### config.mk
export PLATFORM = ihp-sg13g2
export DESIGN_NAME = multi_cycle_ctrl
export DESIGN_NICKNAME = d
export VERILOG_FILES = /design/src/rtl/ctrl_pkg.sv /design/src/rtl/multi_cycle_ctrl_decode.sv /design/src/rtl/multi_cycle_ctrl.sv
export SDC_FILE = /design/constraint.sdc
export NUM_CORES = 1
export LEC_CHECK = 0
export ABC_AREA = 1
export BUFFER_PORTS_ARGS = -buffer_cell sg13g2_buf_2
export CORE_AREA = 25 25 88 91
export DETAILED_ROUTE_END_ITERATION = 6
export DIE_AREA = 0 0 113 116
export PLACE_DENSITY = 0.5
export REMOVE_ABC_BUFFERS = 1
export SYNTH_ARGS = -nofsm -noshare
export SYNTH_HDL_FRONTEND = slang
export SYNTH_SLANG_ARGS = --single-unit
### constraint.sdc
create_clock -name clk -period 1.4 [get_ports clk]
set_input_delay 0.14 -clock clk [delete_from_list [all_inputs] [get_ports clk]]
set_output_delay 0.14 -clock clk [all_outputs]
set_load 0.02 [all_outputs]
### src/rtl/ctrl_pkg.sv
// Shared encodings for the multi-cycle CPU control unit: opcodes, FSM states,
// mux-select encodings and the control word driven by the decoder.
package ctrl_pkg;

    localparam int unsigned OPW    = 6;
    localparam int unsigned RA_IDX = 31;

    localparam logic [OPW-1:0] OP_ADD   = 6'b000000;
    localparam logic [OPW-1:0] OP_SUB   = 6'b000001;
    localparam logic [OPW-1:0] OP_ADDIU = 6'b000010;
    localparam logic [OPW-1:0] OP_AND   = 6'b010000;
    localparam logic [OPW-1:0] OP_ORI   = 6'b010010;
    localparam logic [OPW-1:0] OP_SLT   = 6'b100110;
    localparam logic [OPW-1:0] OP_SW    = 6'b110000;
    localparam logic [OPW-1:0] OP_LW    = 6'b110001;
    localparam logic [OPW-1:0] OP_BEQ   = 6'b110100;
    localparam logic [OPW-1:0] OP_BNE   = 6'b110101;
    localparam logic [OPW-1:0] OP_J     = 6'b111000;
    localparam logic [OPW-1:0] OP_JR    = 6'b111001;
    localparam logic [OPW-1:0] OP_JAL   = 6'b111010;
    localparam logic [OPW-1:0] OP_HALT  = 6'b111111;

    typedef enum logic [3:0] {
        S_IF    = 4'd0,
        S_ID    = 4'd1,
        S_EXE_R = 4'd2,
        S_WB_R  = 4'd3,
        S_EXE_M = 4'd4,
        S_MEM   = 4'd5,
        S_WB_L  = 4'd6,
        S_EXE_B = 4'd7,
        S_HALT  = 4'd8
    } state_t;

    typedef enum logic [2:0] {
        ALU_ADD = 3'b000,
        ALU_SUB = 3'b001,
        ALU_AND = 3'b010,
        ALU_OR  = 3'b011,
        ALU_SLT = 3'b100
    } alu_op_t;

    typedef enum logic [1:0] {
        PC_NEXT   = 2'b00,
        PC_BRANCH = 2'b01,
        PC_JUMP   = 2'b10,
        PC_REG    = 2'b11
    } pc_src_t;

    localparam logic [1:0] RD_RA = 2'b00;
    localparam logic [1:0] RD_RT = 2'b01;
    localparam logic [1:0] RD_RD = 2'b10;

    typedef enum logic [2:0] {
        CL_NOP,
        CL_ALU,
        CL_LW,
        CL_SW,
        CL_BR,
        CL_JMP,
        CL_HALT
    } op_class_t;

    typedef struct packed {
        logic       pc_wre;
        logic [1:0] pc_src;
        logic       ir_wre;
        logic       reg_wre;
        logic [1:0] reg_dst;
        logic       wr_reg_d_src;
        logic       alu_src_a;
        logic       alu_src_b;
        logic [2:0] alu_op;
        logic       ext_sel;
        logic       m_rd;
        logic       m_wr;
        logic       db_data_src;
    } ctrl_word_t;

    // Instruction class used by both sequencing and decode.
    function automatic op_class_t op_class(input logic [OPW-1:0] op);
        op_class_t cls;
        case (op)
            OP_ADD, OP_SUB, OP_ADDIU, OP_AND, OP_ORI, OP_SLT: cls = CL_ALU;
            OP_LW:                                           cls = CL_LW;
            OP_SW:                                           cls = CL_SW;
            OP_BEQ, OP_BNE:                                  cls = CL_BR;
            OP_J, OP_JR, OP_JAL:                             cls = CL_JMP;
            OP_HALT:                                         cls = CL_HALT;
            default:                                         cls = CL_NOP;
        endcase
        return cls;
    endfunction

    function automatic logic is_rtype(input logic [OPW-1:0] op);
        return (op == OP_ADD) || (op == OP_SUB) || (op == OP_AND) || (op == OP_SLT);
    endfunction

endpackage

### src/rtl/multi_cycle_ctrl_decode.sv
// Pure combinational decode of (state, opcode, zero) into the datapath control word.
module multi_cycle_ctrl_decode
    import ctrl_pkg::*;
(
    input  logic [3:0]     state,
    input  logic [OPW-1:0] opcode,
    input  logic           zero,
    output ctrl_word_t     cw
);

    op_class_t cls;
    logic      taken;

    assign cls   = op_class(opcode);
    assign taken = ((opcode == OP_BEQ) && zero) || ((opcode == OP_BNE) && !zero);

    always_comb begin
        cw = '0;

        // Opcode-only selects; harmless outside the states that consume them.
        if (opcode == OP_JAL) begin
            cw.reg_dst = RD_RA;
        end else if (is_rtype(opcode)) begin
            cw.reg_dst = RD_RD;
        end else begin
            cw.reg_dst = RD_RT;
        end
        cw.wr_reg_d_src = (opcode != OP_JAL);
        cw.alu_src_a    = 1'b0;
        cw.alu_src_b    = (opcode == OP_ADDIU) || (opcode == OP_ORI) ||
                          (opcode == OP_LW)    || (opcode == OP_SW);
        cw.ext_sel      = (opcode != OP_ORI);
        case (opcode)
            OP_SUB, OP_BEQ, OP_BNE: cw.alu_op = ALU_SUB;
            OP_AND:                 cw.alu_op = ALU_AND;
            OP_ORI:                 cw.alu_op = ALU_OR;
            OP_SLT:                 cw.alu_op = ALU_SLT;
            default:                cw.alu_op = ALU_ADD;
        endcase

        case (state)
            S_IF: begin
                cw.ir_wre = 1'b1;
            end
            S_ID: begin
                // Jumps and undefined opcodes retire here.
                if (cls == CL_JMP || cls == CL_NOP) begin
                    cw.pc_wre = 1'b1;
                    case (opcode)
                        OP_J:    cw.pc_src = PC_JUMP;
                        OP_JAL:  cw.pc_src = PC_JUMP;
                        OP_JR:   cw.pc_src = PC_REG;
                        default: cw.pc_src = PC_NEXT;
                    endcase
                    cw.reg_wre = (opcode == OP_JAL);
                end
            end
            S_WB_R: begin
                cw.pc_wre  = 1'b1;
                cw.reg_wre = 1'b1;
            end
            S_MEM: begin
                cw.m_wr   = (cls == CL_SW);
                cw.m_rd   = (cls == CL_LW);
                cw.pc_wre = (cls == CL_SW);
            end
            S_WB_L: begin
                cw.m_rd        = 1'b1;
                cw.db_data_src = 1'b1;
                cw.reg_wre     = 1'b1;
                cw.pc_wre      = 1'b1;
            end
            S_EXE_B: begin
                cw.pc_wre = 1'b1;
                cw.pc_src = taken ? PC_BRANCH : PC_NEXT;
            end
            default: begin
            end
        endcase
    end

endmodule

### src/rtl/multi_cycle_ctrl.sv
// Control unit FSM of the multi-cycle CPU: sequences IF/ID/EXE/MEM/WB per instruction
// and exposes the decoded control word on named ports.
module multi_cycle_ctrl
    import ctrl_pkg::*;
(
    input  logic           clk,
    input  logic           reset,
    input  logic [OPW-1:0] opcode,
    input  logic           zero,
    output logic           PCWre,
    output logic [1:0]     PCSrc,
    output logic           IRWre,
    output logic           RegWre,
    output logic [1:0]     RegDst,
    output logic           WrRegDSrc,
    output logic           ALUSrcA,
    output logic           ALUSrcB,
    output logic [2:0]     ALUOp,
    output logic           ExtSel,
    output logic           mRD,
    output logic           mWR,
    output logic           DBDataSrc,
    output logic [3:0]     state_o
);

    logic [3:0] state;
    logic [3:0] next_state;
    ctrl_word_t cw;

    always_ff @(posedge clk or posedge reset) begin
        if (reset) begin
            state <= S_IF;
        end else begin
            state <= next_state;
        end
    end

    // Illegal encodings fall through to S_IF.
    always_comb begin
        next_state = S_IF;
        case (state)
            S_IF:    next_state = S_ID;
            S_ID: begin
                case (op_class(opcode))
                    CL_ALU:       next_state = S_EXE_R;
                    CL_LW, CL_SW: next_state = S_EXE_M;
                    CL_BR:        next_state = S_EXE_B;
                    CL_HALT:      next_state = S_HALT;
                    default:      next_state = S_IF;
                endcase
            end
            S_EXE_R: next_state = S_WB_R;
            S_WB_R:  next_state = S_IF;
            S_EXE_M: next_state = S_MEM;
            S_MEM:   next_state = (opcode == OP_LW) ? S_WB_L : S_IF;
            S_WB_L:  next_state = S_IF;
            S_EXE_B: next_state = S_IF;
            S_HALT:  next_state = S_HALT;
            default: next_state = S_IF;
        endcase
    end

    multi_cycle_ctrl_decode u_decode (
        .state  (state),
        .opcode (opcode),
        .zero   (zero),
        .cw     (cw)
    );

    assign PCWre     = cw.pc_wre;
    assign PCSrc     = cw.pc_src;
    assign IRWre     = cw.ir_wre;
    assign RegWre    = cw.reg_wre;
    assign RegDst    = cw.reg_dst;
    assign WrRegDSrc = cw.wr_reg_d_src;
    assign ALUSrcA   = cw.alu_src_a;
    assign ALUSrcB   = cw.alu_src_b;
    assign ALUOp     = cw.alu_op;
    assign ExtSel    = cw.ext_sel;
    assign mRD       = cw.m_rd;
    assign mWR       = cw.m_wr;
    assign DBDataSrc = cw.db_data_src;
    assign state_o   = state;

endmodule

==> results of run 1 <==
area by class of cell:
class                           instances  area, sq um  area share (%)
Inverter                               21          134            10.1
Multi-Input combinational cell         74          708            53.4
Clock buffer                            3         27.2            2.05
Timing Repair Buffer                   28          254            19.2
Sequential cell                         4          196            14.8
Tie cell                                1         7.26           0.547
through the flow:
step,util [%],std cells
after floorplan,-,100
after global placement,32.4,128
after detailed placement,32.4,128
after CTS,33.1,131
after global routing,33.1,131
final,33.1,131
per-layer routing:
layer | GRT usage [%] | vias to the layer above
Metal1 | - | 374
Metal2 | 7.42 | 283
Metal3 | 4.93 | 4
Metal4 | 0 | 0
Metal5 | 0 | -
synth_stat cells (4+ instances only):
cell type / instances
inv_1: 16
nor2_2: 6
dfrbpq_1: 4
nor2_1: 9
nand2_1: 12
nand3_1: 13
nand2_2: 10
power groups by stage:
stage | clock [uW] | combinational [uW] | sequential (uW)
after floorplan | 0 | 207 | 249
after global placement | 0 | 352 | 237
after detailed placement | 0 | 356 | 237
after CTS | 70.0 | 357 | 236
after global routing | 78.1 | 391 | 241
final | 68.4 | 346 | 234
logic make-up after synthesis:
logic type | share of synthesized area, %
AND/OR/NAND/NOR | 58.1
buffers and inverters | 13.4
AO/OA/AOI/OAI | 7.76
flip-flops | 18.6
XOR/XNOR | 1.38
other | 0.690
final timing paths:
| check | from | end | slack, ns | cells after the start |
|---|---|---|---|---|
| setup / recovery | state_o[1] | PCWre | 0.21 | 8 |
| hold / removal | reset | state_o[1] | 0.28 | 2 |
| setup reg to reg | state_o[0] | state_o[0] | 0.45 | 6 |
| hold reg to reg | state_o[2] | state_o[3] | 0.37 | 3 |
| max in group asynchronous | reset | state_o[2] | 1.10 | 2 |
| min in group clk | state_o[2] | state_o[3] | 0.37 | 3 |
worst max-delay path, delay by kind of cell, from the launching register on:
family                 cells  cell delay [ns]
and+or+nand+nor            5             0.41
DFF                        1             0.23
buffers and inverters      2             0.19
AOI/OAI and AO/OA          1             0.09
==> summary.md, run 1 <==
| Metric | Value |
|---|---|
| Status | finished clean |
| Slew margin rel. | 92.9% |
| Most frequent cells in the layout | 31 x buf_2, 16 x inv_1, 13 x nand3_1 |
| # DRC | 0 |
| Metal2 wire length | 1580 microns |
| Post-synthesis cell area | 1050 sq um |
| Cells after synthesis | 101 |
| Post-DR wirelength/cell | 22.1 microns |
| Routed vias/inst | 5.05 |
| CTS clk-pin slew, worst paths | 0.03 ns |
| Clock Power Share | 10.5% |
| Area leader, netlist | dfrbpq_1 |
| Setup violators final | 0 |
| IO Count | 30 |
| N_taps | 0 |
| Ratio of cells with drive above 1 in the final layout | 43.5% |
| DRT Pass-1 Iters | 4 |
| CP required | 1.26 ns |
| Num Clock Sinks | 4 |
| IO buf count | 28 |
| Core area | 4010 sq um |
| Largest net degree at the start of global routing | 8 |
| CP Class | flip-flop to output pin |
| Slowest cell on the critical path | dfrbpq_1 |
| Metal3 wire length | 1300 microns |
| Die height | 116 microns |
| Fmax | 0.844 GHz |
| Cell with the most instances on the worst path | nor2_1 |
| Vias in the first global route | 709 |
| Clock buffer depth | 2 |
| Post-route ant nets | 0 |
| Max VDD drop | 1.36 mV |
| GRT overflow | 0 |
| Final hold vios | 0 |
| Max Slew Vio Count | 0 |
| Netlist cell types | 25 |
| Logic pwr share | 53.4% |
| Switching share of total power | 42.6% |
| Total power | 649 uW |
| Crit path cell chain | inv_1 -> nor2_1 -> and2_1 -> a21oi_1 -> nand2b_1 -> nor2_1 -> nand3_1 -> buf_2 |
| CTS tree | done |
| Max-cap viol count | 0 |
| Worst setup margin | 0.215 ns |
| Post-DP HPWL | 2580 microns |
| CP peak stage delay | 0.23 ns |
| GPL Wtd Cong | 0.517 |
| WL final | 2890 microns |
| First-pass GRT wire length | 4470 microns |
| Nets@finish | 142 |
| Filler instances | 302 |
| Root buffer cell | buf_2 |
| Post-synth top area share | 18.6% |
| Worst-path maximum fanout | 6 |
| Placed Instance Area | 1300 sq um |
| CTS Buf Count | 3 |
| Type of the most critical hold path | input pin to async pin |
| Area delta synth->final | 26.0% |
| Gr usage total | 3.03% |
| Clk Latency, worst-skew pair | 0.13 ns |
| DRT iter0 DRCs | 23 |
| Hold-fix buffers, CTS | 0 |
| Die span in x | 113 microns |
| Synth area leaders | dfrbpq_1 19%, nand3_1 11%, nand2_2 10% |
| Seq pwr share | 36.1% |
| Crit path capture type | output pin |
| Max FFs per register | 4 |
| Place WS | 0.341 ns |
| Worst slew pin tran | 0.177 ns |
| Pwr/cell area | 489 nW/um^2 |
| Mean Syn Cell Area | 10.4 sq um |
| Register area share after synthesis | 18.6% |
| Worst hold margin | 0.276 ns |
| Internal power | 372 uW |
| Crit share post-route | 84.6% |
| Setup TNS | 0 ns |
| Register bit total from synthesis | 4 |
| Postcts setup bufs | 0 |
| Starting Density | 26.2% |
| Die area | 13,100 sq um |
| Crit path launch type | flip-flop |
| Vias | 661 |
| Max layer used | Metal4 |
| Final Cell Area | 1330 sq um |
| Min Tclk post-route | 1.19 ns |
| Clock skew | 0.00113 ns |
| Num rows | 17 |
| Initial antenna violation count | 0 |
| Leakage | 0.169 uW |
| Pins over their fanout limit | 0 |
| Commonest register cell after synthesis | dfrbpq_1 |
| Yosys warning count | 1 |
| Crit path arrival time | 1.05 ns |
| Commonest non-fill, non-tap cell in the layout | buf_2 |
| Unrepaired setup endpoints after global routing | false |
| Metal4 WL post-DR | 12 microns |
| Post-CTS resize count | 0 |
| Diodes inserted | 0 |
| P_sw | 277 uW |
| H-tree levels | 1 |
Note: power is estimated with default switching activity, not from simulation.
==> run 2, diff against run 1 <==
--- a/config.mk
+++ b/config.mk
@@ -10,7 +10,7 @@
 export CORE_AREA = 25 25 88 91
 export DETAILED_ROUTE_END_ITERATION = 6
 export DIE_AREA = 0 0 113 116
-export PLACE_DENSITY = 0.5
+export PLACE_DENSITY = 0.51
 export REMOVE_ABC_BUFFERS = 1
 export SYNTH_ARGS = -nofsm -noshare
 export SYNTH_HDL_FRONTEND = slang
==> constraint.sdc (replaced) <==
create_clock -name clk -period 1 [get_ports clk]
set_input_delay 0.1 -clock clk [delete_from_list [all_inputs] [get_ports clk]]
set_output_delay 0.1 -clock clk [all_outputs]
set_load 0.02 [all_outputs]
==> run 2 against run 1 <==
The run now ends with setup timing unresolved. Utilization is 6.0 points higher. Setup slack worse by 0.24 ns. Global-route usage is 0.20 points higher. Critical path type unchanged. Largest power group unchanged. Highest routed layer unchanged.
==> summary.md, run 2 (same netlist as run 1, synthesis figures left out) <==
| Metric | Value |
|---|---|
| Routed vias/inst | 4.92 |
| Final hold vios | 0 |
| Ratio of cells with drive above 1 in the final layout | 47.4% |
| Diodes inserted | 0 |
| Pwr/cell area | 725 nW/um^2 |
| Metal4 WL post-DR | 22 microns |
| Clock buffer depth | 2 |
| Largest net degree at the start of global routing | 7 |
| Status | finished, violations left |
| Slew margin rel. | 93.8% |
| Starting Density | 26.2% |
| Metal2 wire length | 1730 microns |
| Area delta synth->final | 48.8% |
| Vias in the first global route | 794 |
| Min Tclk post-route | 1.02 ns |
| Fmax | 0.977 GHz |
| Die height | 116 microns |
| IO buf count | 28 |
| Post-DR wirelength/cell | 20.4 microns |
| Inst Count DP | 132 |
| Metal3 wire length | 1400 microns |
| # DRC | 0 |
| DRT iter0 DRCs | 55 |
| Max-cap viol count | 0 |
| Max Slew Vio Count | 0 |
| CP Class | flip-flop to output pin |
| R2R cell count | 8 |
| Nets@finish | 165 |
| Type of the most critical hold path | input pin to async pin |
| Post-DP HPWL | 2580 microns |
| Die area | 13,100 sq um |
| Failing checks | setup timing |
| CTS clk-pin slew, worst paths | 0.03 ns |
| GPL Wtd Cong | 0.522 |
| Num rows | 17 |
| Clk Latency, worst-skew pair | 0.13 ns |
| CTS Buf Count | 3 |
| Crit path launch type | flip-flop |
| First-pass GRT wire length | 4750 microns |
| CP required | 0.90 ns |
| CTS tree | done |
| Worst slew pin tran | 0.155 ns |
| Crit path capture type | output pin |
| Hold-fix buffers, CTS | 0 |
| Crit path arrival time | 0.92 ns |
| Core area | 4010 sq um |
| DRT Pass-1 Iters | 4 |
| Pins over their fanout limit | 0 |
| GRT overflow | 0 |
| Most frequent cells in the layout | 33 x buf_2, 19 x buf_1, 13 x inv_1, 13 x nand3_1, 12 x nand2_2 |
| Setup violators final | 4 |
| Vias | 757 |
| Initial antenna violation count | 0 |
| Final core occ | 39.0% |
| Post-route ant nets | 0 |
| Worst hold margin | 0.234 ns |
| H-tree levels | 1 |
| Worst setup margin | -0.0233 ns |
| Root buffer cell | buf_2 |
| Clock skew | 0.00161 ns |
| WL final | 3150 microns |
| IO Count | 30 |
| Leakage | 0.159 uW |
| Die span in x | 113 microns |
| Max VDD drop | 2.13 mV |
| Num Clock Sinks | 4 |
| Worst-path maximum fanout | 5 |
| Non-Filler Instances | 154 |
| Unrepaired setup endpoints after global routing | true |
| N_taps | 0 |
| Gr usage total | 3.23% |
| Total power | 1140 uW |
| Crit share post-route | 102% |
| Max FFs per register | 4 |
| Commonest non-fill, non-tap cell in the layout | buf_2 |
## run 2: cell types whose count changed in the layout (fill, tap and decap cells not counted), moves of 3 or more
cell and delta:
dfrbpq_1 -4, buf_1 +19, dfrbpq_2 +4, inv_1 -3
## run 2: per-stage QoR
| stage | cell area (sq um) | worst slack [ns] | setup TNS, ns |
|---|---|---|---|
| 6_report | 1570 | -0.0233 | -0.0383 |
| 5_1_grt | 1570 | -0.0996 | -0.385 |
| 2_1_floorplan | 1050 | -0.00126 | -0.00126 |
| 3_5_place_dp | 1330 | 0.0177 | 0 |
| 3_3_place_gp | 1330 | 0.0278 | 0 |
| 4_1_cts | 1500 | -0.0302 | -0.0550 |
## run 2: timing repair
action / in CTS / in global routing
pin swaps: 10 / 6
resized for setup: 13 / 5
setup endpoints to repair: 4 / 8
setup buffers: 12 / 7
## run 2: critical path, cell delays in order (launching register included)
cell and delay (ns):
dfrbpq_2 0.20, buf_8 0.09, nor3_2 0.11, inv_2 0.07, nor3_2 0.11, nand2_1 0.06, nand3_1 0.05, buf_2 0.10
## run 2: path summary, 6_finish.rpt
kind                             from    endpoint  slack (ns)
hold reg to reg            state_o[1]  state_o[3]        0.37
setup / recovery           state_o[1]       PCWre       -0.02
max in group asynchronous       reset  state_o[2]        0.74
setup reg to reg           state_o[1]  state_o[1]        0.06
hold / removal                  reset  state_o[1]        0.23
min in group clk            opcode[3]  state_o[3]        0.37
## run 2: where the power goes
part | total, uW | internal (uW) | switching [uW]
Clock | 96.7 | 58.4 | 38.1
Combinational | 703 | 323 | 380
Sequential | 336 | 293 | 42.5
## run 2: area by class of cell
class                   instances  area (sq um)
flip-flops and latches          4           203
tie cells                       1          7.26
repair buffers                 51           457
multi-input cells              74           728
inverters                      21           143
fillers                       290          2440
clock buffers                   3          27.2
## run 2: metal layers
layer / track usage, % / up-vias / part of all wire [%]
Metal3: 5.32 / 6 / 44
Metal1: - / 420 / -
Metal4: 0 / 0 / 0.70
Metal2: 7.84 / 331 / 55
Metal5: 0 / - / 0
==> run 3, diff against run 2 <==
--- a/config.mk
+++ b/config.mk
@@ -10,8 +10,9 @@
 export CORE_AREA = 25 25 88 91
 export DETAILED_ROUTE_END_ITERATION = 6
 export DIE_AREA = 0 0 113 116
-export PLACE_DENSITY = 0.51
+export PLACE_DENSITY_LB_ADDON = 0.05
 export REMOVE_ABC_BUFFERS = 1
 export SYNTH_ARGS = -nofsm -noshare
 export SYNTH_HDL_FRONTEND = slang
+export SYNTH_HIERARCHICAL = 1
 export SYNTH_SLANG_ARGS = --single-unit
==> run 3 against run 2 <==
The run now ends clean. Die area unchanged. Via count increased by 42%. Register-to-register slack improved by 0.02 ns. Critical path type unchanged. Largest cell class unchanged. Largest power group unchanged.
==> summary.md, run 3 <==
| Metric | Value |
|---|---|
| Yosys warning count | 4 |
| Clock buffer depth | 2 |
| WL final | 3910 microns |
| Worst setup margin | 0.0175 ns |
| DRT Pass-1 Iters | 4 |
| Setup violators final | 0 |
| IO buf count | 28 |
| Worst-path maximum fanout | 3 |
| Gr usage total | 4.09% |
| Unrepaired setup endpoints after global routing | true |
| # DRC | 0 |
| Synth area leaders | nand2_1 16%, nand3_1 14%, dfrbpq_1 13% |
| Final Cell Area | 2080 sq um |
| Placed Instance Area | 1850 sq um |
| Max-cap viol count | 0 |
| Crit share post-route | 98.2% |
| Commonest cells in the netlist | 32 x nand2_1, 23 x inv_1, 23 x nand3_1 |
| Num Clock Sinks | 4 |
| Most frequent cells in the layout | 32 x buf_2, 27 x nand2_1, 23 x nand3_1, 23 x buf_1, 18 x inv_1 |
| Post-DP HPWL | 3260 microns |
| Reg-to-reg critical path startpoint | state_o[0] |
| Area leader, netlist | nand2_1 |
| Die area | 13,100 sq um |
| Post-synthesis cell area | 1460 sq um |
| Slowest cell on the critical path | dfrbpq_2 |
| Root buffer cell | buf_2 |
| Num rows | 17 |
| Place WS | 0.0234 ns |
| IO Count | 30 |
| Clock skew | 0.00402 ns |
| Max Slew Vio Count | 0 |
| N_taps | 0 |
| Type of the most critical hold path | input pin to async pin |
| CP Class | flip-flop to output pin |
| Nets@finish | 223 |
| Largest net degree at the start of global routing | 9 |
| Most numerous cell in the Yosys netlist | nand2_1 |
| Register area share after synthesis | 13.4% |
| H-tree levels | 1 |
| Fmax | 1.02 GHz |
| Slew margin rel. | 92.1% |
| First-pass GRT wire length | 6160 microns |
| Commonest register cell after synthesis | dfrbpq_1 |
| Crit path arrival time | 0.88 ns |
| Cells after synthesis | 152 |
| Worst slew pin tran | 0.197 ns |
| Vias | 1,072 |
| Pins over their fanout limit | 0 |
| Post-synth top area share | 15.9% |
| Crit path capture type | output pin |
| Cell with the most instances on the worst path | nand2_1 |
| Clk Latency, worst-skew pair | 0.13 ns |
| Max FFs per register | 4 |
| DRT iter0 DRCs | 79 |
| Register bit total from synthesis | 4 |
| R2R cell count | 8 |
| Min Tclk post-route | 0.982 ns |
| Commonest non-fill, non-tap cell in the layout | buf_2 |
| Total power | 1210 uW |
| Crit path cell chain | nor2_2 -> nand2_2 -> a21oi_2 -> nand2_1 -> nor2b_1 -> a21oi_1 -> nand2_1 -> buf_2 |
| Starting Density | 36.3% |
| CTS clk-pin slew, worst paths | 0.03 ns |
| Initial antenna violation count | 0 |
| Max VDD drop | 7.48 mV |
| Final core occ | 51.8% |
| Ratio of cells with drive above 1 in the final layout | 38.7% |
| CP peak stage delay | 0.20 ns |
| Leakage | 0.129 uW |
| CP required | 0.90 ns |
| Core area | 4010 sq um |
| Crit path launch type | flip-flop |
| CTS Buf Count | 3 |
| Mean Syn Cell Area | 9.59 sq um |
| Post-route ant nets | 0 |
| Setup slack, reg-to-reg | 0.08 ns |
| Die height | 116 microns |
| Area delta synth->final | 42.5% |
| Pwr/cell area | 584 nW/um^2 |
| GPL Wtd Cong | 0.506 |
| Diodes inserted | 0 |
| Die span in x | 113 microns |
| CTS tree | done |
| Routed vias/inst | 5.06 |
| Post-DR wirelength/cell | 18.5 microns |
| Final hold vios | 0 |
| Status | finished clean |
| Critical path startpoint | state_o[3] |
| Vias in the first global route | 1,024 |
| Netlist cell types | 25 |
| GRT overflow | 0 |
run 3: path summary, 6_finish.rpt:
path,endpoint
max,PCWre
max in group asynchronous,state_o[2]
min,state_o[3]
max reg2reg,state_o[2]
min in group clk,state_o[2]
min reg2reg,state_o[3]
run 3: worst max-delay path, delay by kind of cell, from the launching register on:
| kind | cells | cell delay, ns |
|---|---|---|
| compound gates | 2 | 0.14 |
| buf+inv | 1 | 0.10 |
| flops | 1 | 0.20 |
| simple gates | 5 | 0.32 |
run 3: metrics by stage:
stage          std cells  TNS, ns  hold slack [ns]
6_report             212        0            0.231
5_1_grt              212   -0.145            0.237
4_1_cts              204        0            0.232
3_5_place_dp         199        0            0.372
3_3_place_gp         199        0            0.368
2_1_floorplan        151        0            0.279
run 3: cells by family after synthesis:
logic type / synth area share, %
other: 0.498
xor gates and xnor gates: 0.996
buffers and inverters: 11.6
and+or+nand+nor: 68.2
AOI/OAI and AO/OA: 5.23
DFF: 13.4
run 3: power by group:
group | switching (uW) | total [uW] | internal, uW
Clock | 36.9 | 95.4 | 58.4
Combinational | 460 | 792 | 332
Sequential | 30.0 | 326 | 296
run 3: final cells by class:
type / instances / area [sq um]
tie cells: 1 / 7.26
multi-input cells: 119 / 1120
fillers: 266 / 1930
repair buffers: 58 / 544
clock buffers: 3 / 27.2
inverters: 27 / 174
flip-flops and latches: 4 / 201
run 3: what timing repair did:
| item | 4_1_cts | 5_1_grt |
|---|---|---|
| setup buffers | 2 | 8 |
| hold buffers | 0 | 0 |
| gates cloned | 0 | 0 |
| endpoints found under the setup margin | 6 | 12 |
| pin swaps | 3 | 11 |
| gates resized for setup | 10 | 19 |
run 3: metal layers:
| layer | vias up | global-route usage [%] | wire, microns |
|---|---|---|---|
| Metal1 | 602 | - | - |
| Metal2 | 444 | 12.0 | 2490 |
| Metal3 | 26 | 5.10 | 1330 |
| Metal4 | 0 | 0 | 99 |
| Metal5 | - | 0 | 0 |
